The PDK used here is IHP SG13G2 with a modified .lib file: the timing, capacitance and power values were changed, while the .lef, .gds and wire RC files are unchanged. All results below are for the modified .lib, and differ from what the original PDK gives.

<file path="config.mk">
export PLATFORM = ihp-sg13g2
export DESIGN_NAME = booth_iter_counter
export DESIGN_NICKNAME = d
export VERILOG_FILES = /design/src/rtl/booth_iter_counter.sv
export SDC_FILE = /design/constraint.sdc
export NUM_CORES = 1
export LEC_CHECK = 0
export BUFFER_PORTS_ARGS = -buffer_cell sg13g2_buf_2
export CAP_MARGIN = 15
export CORE_AREA = 20 20 83 86
export DETAILED_ROUTE_END_ITERATION = 10
export DIE_AREA = 0 0 103 106
export LIB_FILES = /design/modified/sg13g2_stdcell_typ_1p20V_25C.lib
export PLACE_DENSITY_LB_ADDON = 0.3
export SKIP_LAST_GASP = 1
export SYNTH_ARGS = -nofsm -noshare
export SYNTH_HDL_FRONTEND = slang
export SYNTH_SLANG_ARGS = --single-unit
</file>
<file path="constraint.sdc">
create_clock -name clk -period 0.8 [get_ports clk]
set_input_delay 0.04 -clock clk [delete_from_list [all_inputs] [get_ports clk]]
set_output_delay 0.04 -clock clk [all_outputs]
set_load 0.02 [all_outputs]
</file>
<file path="src/rtl/booth_iter_counter.sv">
// ---------------------------------------------------------------------------
// booth_iter_counter
// Iteration counter for the Booth multiplier datapath. Loads an iteration
// count (DEFAULT_LOAD or a runtime value) and steps it down by STEP on each
// decr. It flags the final iteration, pulses done at terminal count, and can
// reload itself for back-to-back multiplies.
//
// Ports
//   clk          rising-edge clock
//   rst_n        asynchronous active-low reset
//   ld_count     load strobe; highest priority
//   use_default  1: load DEFAULT_LOAD, 0: load ld_val
//   ld_val       runtime load value
//   decr         decrement request, one step per cycle high
//   count        current count (registered)
//   busy         high while in RUN (registered)
//   zero         count == 0 (combinational)
//   last         busy && count <= STEP; the next decr terminates
//   done         one-cycle terminal / zero-load pulse (registered)
//   decr_err     sticky: decr seen while idle; cleared by load (registered)
//
// state   | meaning
// --------+-----------------------------------------------------------
// ST_IDLE | no iteration in progress; decr here raises decr_err
// ST_RUN  | counting down; terminal decr ends the run or reloads it
// ---------------------------------------------------------------------------
module booth_iter_counter #(
   parameter int WIDTH        = 4,
   parameter int DEFAULT_LOAD = 4,
   parameter int STEP         = 1,
   parameter int AUTO_RELOAD  = 0
) (
   input  logic             clk,
   input  logic             rst_n,
   input  logic             ld_count,
   input  logic             use_default,
   input  logic [WIDTH-1:0] ld_val,
   input  logic             decr,
   output logic [WIDTH-1:0] count,
   output logic             busy,
   output logic             zero,
   output logic             last,
   output logic             done,
   output logic             decr_err
);

   typedef enum logic {ST_IDLE = 1'b0, ST_RUN = 1'b1} state_t;

   localparam logic [WIDTH-1:0] DEF_L  = WIDTH'(DEFAULT_LOAD);
   localparam logic [WIDTH-1:0] STEP_L = WIDTH'(STEP);

   state_t           state, state_nxt;
   logic [WIDTH-1:0] count_nxt;
   logic [WIDTH-1:0] reload, reload_nxt;
   logic             done_nxt;
   logic             err_nxt;
   logic [WIDTH-1:0] load_val;

   assign load_val = use_default ? DEF_L : ld_val;

   always_ff @(posedge clk or negedge rst_n) begin
      if (!rst_n) begin
         state    <= ST_IDLE;
         count    <= '0;
         reload   <= '0;
         done     <= 1'b0;
         decr_err <= 1'b0;
      end else begin
         state    <= state_nxt;
         count    <= count_nxt;
         reload   <= reload_nxt;
         done     <= done_nxt;
         decr_err <= err_nxt;
      end
   end

   always_comb begin
      state_nxt  = state;
      count_nxt  = count;
      reload_nxt = reload;
      done_nxt   = 1'b0;
      err_nxt    = decr_err;
      if (ld_count) begin
         // A coincident decr is dropped without flagging an error.
         count_nxt  = load_val;
         reload_nxt = load_val;
         err_nxt    = 1'b0;
         if (load_val != '0) begin
            state_nxt = ST_RUN;
         end else begin
            state_nxt = ST_IDLE;
            done_nxt  = 1'b1;
         end
      end else if (decr) begin
         if (state == ST_RUN) begin
            if (count > STEP_L) begin
               count_nxt = count - STEP_L;
            end else begin
               // Terminal: saturate rather than wrap.
               done_nxt = 1'b1;
               if (AUTO_RELOAD != 0) begin
                  count_nxt = reload;
               end else begin
                  count_nxt = '0;
                  state_nxt = ST_IDLE;
               end
            end
         end else begin
            err_nxt = 1'b1;
         end
      end
   end

   assign busy = (state == ST_RUN);
   assign zero = (count == '0);
   assign last = busy && (count <= STEP_L);

endmodule
</file>
<file path="ihp-sg13g2_excerpts/config.mk">
# Excerpt of ihp-sg13g2/config.mk
# A value set with ?= is a default, which the design's own settings replace.
export DONT_USE_CELLS += \
sg13g2_lgcp_1 \
sg13g2_sighold \
sg13g2_slgcp_1 \
sg13g2_dfrbp_2
export CORE_MARGIN ?= 17.5
export PLACE_DENSITY ?= 0.65
export MIN_ROUTING_LAYER    ?= Metal2
export MAX_ROUTING_LAYER    ?= Metal5
</file>
<file path="ihp-sg13g2_excerpts/tech.lef">
# Excerpt of ihp-sg13g2/lef/sg13g2_tech.lef
LAYER Metal2
  TYPE ROUTING ;
  DIRECTION VERTICAL ;
  PITCH 0.48 ;
  WIDTH 0.20 ;
END Metal2
LAYER Metal3
  TYPE ROUTING ;
  DIRECTION HORIZONTAL ;
  PITCH 0.42 ;
  WIDTH 0.20 ;
END Metal3
LAYER Metal4
  TYPE ROUTING ;
  DIRECTION VERTICAL ;
  PITCH 0.48 ;
  WIDTH 0.20 ;
END Metal4
LAYER Metal5
  TYPE ROUTING ;
  DIRECTION HORIZONTAL ;
  PITCH 0.42 ;
  WIDTH 0.20 ;
END Metal5
# Excerpt of ihp-sg13g2/lef/sg13g2_stdcell.lef
SITE CoreSite
  CLASS CORE ;
  SIZE 0.48 BY 3.78 ;
END CoreSite
</file>
<file path="ihp-sg13g2_excerpts/setRC.tcl">
# Excerpt of ihp-sg13g2/setRC.tcl
# kohm/um and pF/um, for estimates until the routed wires are extracted.
set_layer_rc -layer Metal2 -resistance 2.53519E-03 -capacitance 1.69121E-04
set_layer_rc -layer Metal3 -resistance 1.54329E-03 -capacitance 1.82832E-04
set_layer_rc -layer Metal4 -resistance 6.31424E-04 -capacitance 1.66454E-04
set_layer_rc -layer Metal5 -resistance 6.84051E-04 -capacitance 8.57431E-05
set_wire_rc -signal -resistance 2.07259E-03 -capacitance 1.73072E-04
set_wire_rc -clock -resistance 2.48603E-03 -capacitance 1.44812E-04
</file>
<file path="ihp-sg13g2_excerpts/modified/cells.lib">
/* Modified .lib (not the original IHP SG13G2 values) */
/* An excerpt, not the whole library; the values are the modified ones that the flow read. It holds,
   for a selection of cell families, the type with the most instances after synthesis. Some cells of
   the worst setup path after synthesis are included. Some of that path's arcs have their delay
   table, with only the index points near the path's slews and loads. Where several tables fit an
   arc's edges, the slowest sets its delay; tables that set no delay on this path are left out. The
   other tables are samples, cut to their first index points. Other cells, attributes and tables are
   omitted. */
/* /design/modified/sg13g2_stdcell_typ_1p20V_25C.lib (modified) */
library (sg13g2_stdcell_typ_1p20V_25C) {
  delay_model : table_lookup;
  capacitive_load_unit (1,pf);
  leakage_power_unit : "1pW";
  time_unit : "1ns";
  voltage_unit : "1V";
  nom_voltage : 1.2;
  power_lut_template (POWER_7x7ds1) {
    variable_1 : input_transition_time;
    variable_2 : total_output_net_capacitance;
  }
  lu_table_template (TIMING_DELAY_7x7ds1) {
    variable_1 : input_net_transition;
    variable_2 : total_output_net_capacitance;
  }
  power_lut_template (passive_POWER_7x1ds1) {
    variable_1 : input_transition_time;
  }
  cell (sg13g2_a21oi_1) {
    area : 9.072;
    cell_leakage_power : 62.9624;
    pin (Y) {
      direction : "output";
      function : "!((A1*A2)+B1)";
      timing () {
        related_pin : "B1";
        timing_sense : negative_unate;
        timing_type : combinational;
        when : "(A1 * !A2)";
        cell_fall (TIMING_DELAY_7x7ds1) {
          index_1 ("0.0186, 0.0966");
          index_2 ("0.001, 0.0234");
          values ( \
            "0.0182541, 0.0609695", \
            "0.0361198, 0.0988289" \
          );
        }
      }
      internal_power () {
        related_pin : "B1";
        rise_power (POWER_7x7ds1) {
          index_1 ("0.0186, 0.0966");
          index_2 ("0.001, 0.0234, 0.039");
          values ( \
            "0.00297645, 0.00357032, 0.00351554", \
            "0.00289756, 0.00324001, 0.00330376" \
          );
        }
      }
    }
    pin (A1) {
      direction : "input";
      capacitance : 0.00364684;
    }
    pin (A2) {
      direction : "input";
      capacitance : 0.00368988;
    }
    pin (B1) {
      direction : "input";
      capacitance : 0.00348273;
    }
  }
  cell (sg13g2_and2_1) {
    area : 9.072;
    cell_leakage_power : 125.225;
    pin (X) {
      direction : "output";
      function : "(A*B)";
      timing () {
        related_pin : "A";
        timing_sense : positive_unate;
        timing_type : combinational;
        cell_rise (TIMING_DELAY_7x7ds1) {
          index_1 ("0.0186, 0.0966");
          index_2 ("0.001, 0.0234");
          values ( \
            "0.0450823, 0.0918558", \
            "0.0669713, 0.114407" \
          );
        }
      }
    }
    pin (A) {
      direction : "input";
      capacitance : 0.0030765;
    }
    pin (B) {
      direction : "input";
      capacitance : 0.00306871;
    }
  }
  cell (sg13g2_buf_8) {
    area : 23.5872;
    cell_leakage_power : 408.687;
    pin (X) {
      direction : "output";
      function : "A";
      timing () {
        related_pin : "A";
        timing_sense : positive_unate;
        timing_type : combinational;
        cell_rise (TIMING_DELAY_7x7ds1) {
          index_1 ("0.0186, 0.0966");
          index_2 ("0.001, 0.1872, 0.312");
          values ( \
            "0.0474898, 0.109404, 0.146691", \
            "0.0796267, 0.142541, 0.179701" \
          );
        }
      }
    }
    pin (A) {
      direction : "input";
      capacitance : 0.0087371;
    }
  }
  cell (sg13g2_dfrbpq_1) {
    area : 48.9888;
    cell_leakage_power : 474.78;
    pin (Q) {
      direction : "output";
      function : "IQ";
      timing () {
        related_pin : "CLK";
        timing_sense : non_unate;
        timing_type : rising_edge;
        cell_rise (TIMING_DELAY_7x7ds1) {
          index_1 ("0.0186, 0.0966, 0.174");
          index_2 ("0.001, 0.0234, 0.039, 0.0648");
          values ( \
            "0.123486, 0.175029, 0.209249, 0.266026", \
            "0.153168, 0.205165, 0.239476, 0.29597", \
            "0.173446, 0.225348, 0.25965, 0.316136" \
          );
        }
      }
    }
    pin (CLK) {
      direction : "input";
      capacitance : 0.00301895;
      internal_power () {
        rise_power (passive_POWER_7x1ds1) {
          index_1 ("0.0186, 0.0966");
          values ( \
            "0.0119305, 0.0115133" \
          );
        }
      }
    }
    pin (D) {
      direction : "input";
      capacitance : 0.00154739;
    }
    pin (RESET_B) {
      direction : "input";
      capacitance : 0.00554446;
    }
    ff (IQ,IQN) {
      clear : "RESET_B'";
      clocked_on : "CLK";
      next_state : "D";
    }
  }
  cell (sg13g2_inv_1) {
    area : 5.4432;
    cell_leakage_power : 45.3623;
    pin (Y) {
      direction : "output";
      function : "!(A)";
      timing () {
        related_pin : "A";
        timing_sense : negative_unate;
        timing_type : combinational;
        cell_rise (TIMING_DELAY_7x7ds1) {
          index_1 ("0.0186, 0.0966, 0.174");
          index_2 ("0.001, 0.0234");
          values ( \
            "0.0187139, 0.0772562", \
            "0.0362484, 0.115915", \
            "0.045008, 0.146537" \
          );
        }
      }
    }
    pin (A) {
      direction : "input";
      capacitance : 0.00246601;
    }
  }
  cell (sg13g2_nand2b_1) {
    area : 9.072;
    cell_leakage_power : 91.3188;
    pin (Y) {
      direction : "output";
      function : "!(!A_N*B)";
    }
    pin (A_N) {
      direction : "input";
      capacitance : 0.0019507;
    }
    pin (B) {
      direction : "input";
      capacitance : 0.00263207;
    }
  }
  cell (sg13g2_nand3b_1) {
    area : 12.7008;
    pin (Y) {
      direction : "output";
      function : "!(!A_N*B*C)";
      timing () {
        related_pin : "C";
        timing_sense : negative_unate;
        timing_type : combinational;
        cell_fall (TIMING_DELAY_7x7ds1) {
          index_1 ("0.0966, 0.174");
          index_2 ("0.001, 0.0234, 0.039");
          values ( \
            "0.0519852, 0.13844, 0.195606", \
            "0.0621773, 0.154347, 0.212257" \
          );
        }
      }
    }
    pin (A_N) {
      direction : "input";
      capacitance : 0.00193363;
    }
    pin (B) {
      direction : "input";
      capacitance : 0.00258659;
    }
    pin (C) {
      direction : "input";
      capacitance : 0.00260116;
    }
  }
  cell (sg13g2_nor3_2) {
    area : 16.3296;
    cell_leakage_power : 181.996;
    pin (Y) {
      direction : "output";
      function : "!(A+B+C)";
    }
    pin (A) {
      direction : "input";
      capacitance : 0.00495333;
    }
    pin (B) {
      direction : "input";
      capacitance : 0.00494655;
    }
    pin (C) {
      direction : "input";
      capacitance : 0.00479179;
    }
  }
  cell (sg13g2_nor4_2) {
    area : 21.7728;
    pin (Y) {
      direction : "output";
      function : "!(A+B+C+D)";
      timing () {
        related_pin : "C";
        timing_sense : negative_unate;
        timing_type : combinational;
        cell_rise (TIMING_DELAY_7x7ds1) {
          index_1 ("0.0186, 0.0966, 0.174, 0.3294");
          index_2 ("0.001, 0.0468");
          values ( \
            "0.0860002, 0.344516", \
            "0.108255, 0.369071", \
            "0.123215, 0.391902", \
            "0.144673, 0.438163" \
          );
        }
      }
    }
    pin (A) {
      direction : "input";
      capacitance : 0.00495264;
    }
    pin (B) {
      direction : "input";
      capacitance : 0.00491676;
    }
    pin (C) {
      direction : "input";
      capacitance : 0.00487797;
    }
    pin (D) {
      direction : "input";
      capacitance : 0.00475921;
    }
  }
  cell (sg13g2_o21ai_1) {
    area : 9.072;
    cell_leakage_power : 107.644;
    pin (Y) {
      direction : "output";
      function : "!((A1+A2)*B1)";
      timing () {
        related_pin : "B1";
        timing_sense : negative_unate;
        timing_type : combinational;
        when : "(!A1 * A2)";
        cell_rise (TIMING_DELAY_7x7ds1) {
          index_1 ("0.0186, 0.0966, 0.174");
          index_2 ("0.001, 0.0234, 0.039");
          values ( \
            "0.0214933, 0.0851677, 0.128044", \
            "0.0409934, 0.12075, 0.164558", \
            "0.0512601, 0.150429, 0.197826" \
          );
        }
      }
      internal_power () {
        related_pin : "B1";
        rise_power (POWER_7x7ds1) {
          index_1 ("0.0186, 0.0966");
          index_2 ("0.001, 0.0234");
          values ( \
            "0.00215767, 0.00281199", \
            "0.00196227, 0.00251127" \
          );
        }
      }
    }
    pin (A1) {
      direction : "input";
      capacitance : 0.00357384;
    }
    pin (A2) {
      direction : "input";
      capacitance : 0.00354104;
    }
    pin (B1) {
      direction : "input";
      capacitance : 0.00340221;
    }
  }
  cell (sg13g2_or2_2) {
    area : 10.8864;
    cell_leakage_power : 116.002;
    pin (X) {
      direction : "output";
      function : "(A+B)";
      timing () {
        related_pin : "A";
        timing_sense : positive_unate;
        timing_type : combinational;
        cell_rise (TIMING_DELAY_7x7ds1) {
          index_1 ("0.0186, 0.0966");
          index_2 ("0.001, 0.0468");
          values ( \
            "0.0459384, 0.095349", \
            "0.0746042, 0.124545" \
          );
        }
      }
    }
    pin (A) {
      direction : "input";
      capacitance : 0.00218592;
    }
    pin (B) {
      direction : "input";
      capacitance : 0.00203243;
    }
  }
}
</file>
# results with the modified .lib
* After elaboration in Yosys (flattened, before gate mapping)
Cells that the tools add are included.
Cells by class: muxes and demuxes 18, reductions and logical operators 7, order comparisons 2, $add $sub $neg 1, eq/ne operators 1
Operators with widths (count):
- $mux W4 | 5
- $mux W1 | 13
- $gt A4 B1 Y1 const B | 1
- $le A4 B1 Y1 const B | 1
- $logic_not A4 Y1 | 1
- $reduce_and A2 Y1 | 2
- $reduce_bool A2 Y1 | 2
- $reduce_bool A4 Y1 | 1
- $sub A4 B1 Y4 const B | 1
- $ne A2 B2 Y1 const B | 1
- $logic_and A1 B1 Y1 | 1
Storage, ports and cells: output and inout port bits 9, input port bits 9, flip-flop bits (word level) 7

* Depth between registers and ports, before layout
depth in word-level cells 5, mapped depth 4

* Worst setup path after synthesis
OpenSTA, ideal clock, no wires.
path type reg2reg, start point register state, in the netlist busy, end point register count[2], path slack 0.184 ns, data arrival time 0.518 ns, stages on the path, launching flop included 5, required time 0.702 ns, clock period less this slack 0.616 ns, cell sequence dfrbpq_1 -> nand3b_1 -> nor4_2 -> a21oi_1 -> o21ai_1
On the way: cells in the longest elaborated chain, start to end 2
RTL lines:
- start: declaration | RTL line 52 | state_t state, state_nxt;
- start signal: assignment | RTL line 69 | state <= state_nxt;
- $reduce_bool A2 Y1 (no source line)
- $reduce_and A2 Y1 (no source line)
- end signal: assignment | RTL line 70 | count <= count_nxt;
- end: declaration | RTL line 39 | output logic [WIDTH-1:0] count,
No other way between the ends. A chain may end at the register's enable or synchronous reset.

* Worst setup path in the final report
start point register count[1], end point output zero
On the way: cells in the longest elaborated chain, start to end 1
RTL lines:
- $logic_not A4 Y1 | RTL line 115 | assign zero = (count == '0);
- end: declaration | RTL line 41 | output logic zero,
No other way between the ends.

* The excerpt's cells in the synthesized netlist
Cells by type:
- dfrbpq_1 | count 7, area 342.9 um2
- o21ai_1 | count 5, area 45.4 um2
- a21oi_1 | count 4, area 36.3 um2
- nand2b_1 | count 4, area 36.3 um2
- nor3_2 | count 2, area 32.7 um2
- nand3b_1 | count 2, area 25.4 um2
- and2_1 | count 2, area 18.1 um2
- buf_8 | count 1, area 23.6 um2
- nor4_2 | count 1, area 21.8 um2
- or2_2 | count 1, area 10.9 um2
- inv_1 | count 1, area 5.4 um2
- types not in the excerpt (9) | count 12, area 108.8 um2
- total | count 42, area 707.6 um2

* Slew, load and delay along the worst setup path after synthesis
OpenSTA, ideal clock, no wires.
Start of the path: path type reg2reg, clock arrival at the launching flip-flop 0.0000 ns
Arc by arc:
- dfrbpq_1 | arc CLK->Q, edges rise->rise, slew at the input 0.0000 ns, fanout 6, load capacitance 0.0337 pF, arc delay 0.1904 ns
- nand3b_1 | arc C->Y, edges rise->fall, slew at the input 0.1140 ns, fanout 6, load capacitance 0.0206 pF, arc delay 0.1309 ns
- nor4_2 | arc C->Y, edges fall->rise, slew at the input 0.1188 ns, fanout 1, load capacitance 0.0036 pF, arc delay 0.1273 ns
- a21oi_1 | arc B1->Y, edges rise->fall, slew at the input 0.0952 ns, fanout 1, load capacitance 0.0033 pF, arc delay 0.0422 ns
- o21ai_1 | arc B1->Y, edges fall->rise, slew at the input 0.0337 ns, fanout 1, load capacitance 0.0015 pF, arc delay 0.0269 ns
End of the path: data arrival time 0.5177 ns, required time 0.7019 ns, path slack 0.1842 ns

# results with the modified .lib
==> out/metrics.cfg <==
[route]
metal3_length_um=793
wire_per_inst_um=24.62
drt_pass1_iterations=3
drt-metal2-wl_um=758
drtIter0Drc=22
drt-total-wl_um=1551
via_count=353
final_antenna_net_count=0
via_per_inst=5.603
dr_wl_metal4_um=0
post-route-drc-count=0

[critical_path]
cp_top_family=simple AND/OR/NAND/NOR gates
path_cells=nor3_2 -> nor2b_1 -> buf_2
rr_endpoint=count[1]
timing.rr.start=busy
cp-end-kind=primary output
worstPathRequired_ns=0.76
crit_cells=3
critPathMaxFanout=7
arrival_ns=0.68
critPathBufInv=1
ff2ff_path_depth=4
crit_slowest_cell=dfrbpq_1
cp-start-kind=register
crit_path_max_incr_delay_ns=0.19
r2r_slack_ns=0.15
path_class=reg -> out

[layout]
final_area_um2=881.8
filler_cell_count=274
insertedDiodeCount=0
nets=73
drive_gt1_frac=0.3968
area_delta_synth_final_pct=24.62

[power]
switchingPower_mw=0.1839
p_seq_frac=0.639
p_int_mw=0.6989
leakage_nw=169.6
sw_frac_of_total=0.2082
peakVddDrop_uv=1713
p_per_area_nw_per_um2=1001
p_clk_frac=0.210
p_total_mw=0.8829
comb_power_share=0.151

[cts]
numClockSinks=7
worstSkewPairLatency_ns=0.13
cts_setup_buffers=0
htreeDepth=1
cts_hold_buffers=0
ctsRootBufferMaster=buf_2
clockBufferDepth=2
clkTransAtPathRegs_ns=0.04
cts_tree=built
cts_buffers=3
cts_resized=0

[synth]
synthTopCellsByCount=dfrbpq_1 (7), o21ai_1 (5), a21oi_1 (4), nand2b_1 (4)
synthTopCellsByArea=dfrbpq_1 (48%), o21ai_1 (6.4%), a21oi_1 (5.1%)
synth_top_flop_cell=dfrbpq_1
synth_area_um2=707.6
syn_nets=51
yosysTopAreaCell=dfrbpq_1
ys_ff_latch=7
syn_avg_cell_area_um2=16.85
ys_types=20
ys_seq_area_frac=0.4846
ys_warn_count=1
yosys.area.top_type_share=0.4846
yosysMostFrequentCell=dfrbpq_1
syn_inst=42

[grt]
overflow=0
antenna_found_initial=0
grt_pass1_wl_um=2325
grt_pass1_vias=363
grt_max_degree=8
grt_util_all_layers=0.02081

[sta]
final_max_slew_viol_count=0
period_minus_slack_ns=0.7244
fin_tns_setup_ns=0
slew-limit-headroom=0.9108
tightest_slew_ns=0.2238
max_freq_ghz=1.381
drv_fanout=0
setup_viol=0
rsz0062_at_grt=false
skew_ns=0.004254
period_share=0.9055
fin_hold_ws_ns=0.05044
hold_viol=0

[die]
fp.dieW_um=103
io_pins=18
core_um2=3774
start_util=0.1875
dieArea_um2=10920
die_y_um=106
taps=0
rows=16

[hold_path]
holdCritStartpoint=ld_val[3]
hold_end=count[3]
hold_class=in -> reg
whs_path_depth=3

[placed_design]
place.gp.congestion=0.5333
post_dp_cell_area_um2=845.5
port_buffers=17

[status]
run_status=complete, no violations

[run]
drv_cap=0

[sequential cells by signal, summed over array words and instances (netlist names)]
name,flops
busy,1
done,1
decr_err,1
count,4
[through the flow]
stage / std cells / setup slack [ns] / utilization
finish: 63 / 0.07562 / 0.2337
global placement: 59 / 0.1739 / 0.2240
detailed placement: 59 / 0.1770 / 0.2240
global route: 63 / 0.01937 / 0.2337
CTS: 63 / 0.06269 / 0.2337
floorplan: 42 / 0.1842 / -
[tightest hold or removal path: cells and delay by family]
| family | cells | cell delay, ns |
|---|---|---|
| buffers and inverters | 1 | 0.05 |
| AND/OR/NAND/NOR | 1 | 0.03 |
| AO/OA/AOI/OAI | 1 | 0.03 |
[layout make-up]
cell class,instances,area [um^2],area share
clock buffers,4,36.29,0.04115
multi-input cells,33,335.7,0.3807
flip-flops and latches,7,342.9,0.3889
inverters,1,5.443,0.006173
repair buffers,18,161.5,0.1831
[power groups by stage]
stage	Combinational, mW	Clock (mW)	Sequential (mW)
after floorplan	0.0636	0	0.582
after CTS	0.136	0.188	0.564
after detailed placement	0.136	0	0.570
after global placement	0.137	0	0.569
after global routing	0.149	0.198	0.567
final	0.133	0.186	0.564
[cells by family (layout without fill, tap and decap cells)]
group,count (synthesis),in the layout,share of synthesized area
AND/OR/NAND/NOR,22,22,0.3257
AO/OA/AOI/OAI,11,11,0.1487
flip-flops,7,7,0.4846
buffers and inverters,2,23,0.04103
[cell usage in the layout, fill, tap and decap left out]
master	synthesis	final
a21o_1	1	1
a21oi_1	4	4
a22oi_1	1	1
and2_1	2	2
buf_1	0	1
buf_2	0	21
dfrbpq_1	7	7
inv_1	1	1
nand2_1	2	2
nand2b_1	4	4
nand3_1	1	1
nand3b_1	2	2
nor2_1	2	2
nor2b_1	1	1
nor3_1	2	2
nor3_2	2	2
nor4_1	1	1
nor4_2	1	1
o21ai_1	5	5
or2_1	1	1
or2_2	1	1
[worst max-delay path by stage]
stage               startpoint  endpoint
global route          count[1]      zero
finish                count[1]      zero
floorplan                 busy  count[2]
detailed placement        busy  count[2]
global placement          busy  count[2]
CTS                   count[1]      zero
[per-layer routing]
metal   global-route usage  part of all wire  vias to the layer above
Metal1                   -                 -                      196
Metal4                   0                 0                        0
Metal5                   0                 0                        -
Metal3             0.03654              0.51                        0
Metal2             0.04828              0.49                      157
Note: power is estimated with default switching activity, not from simulation.
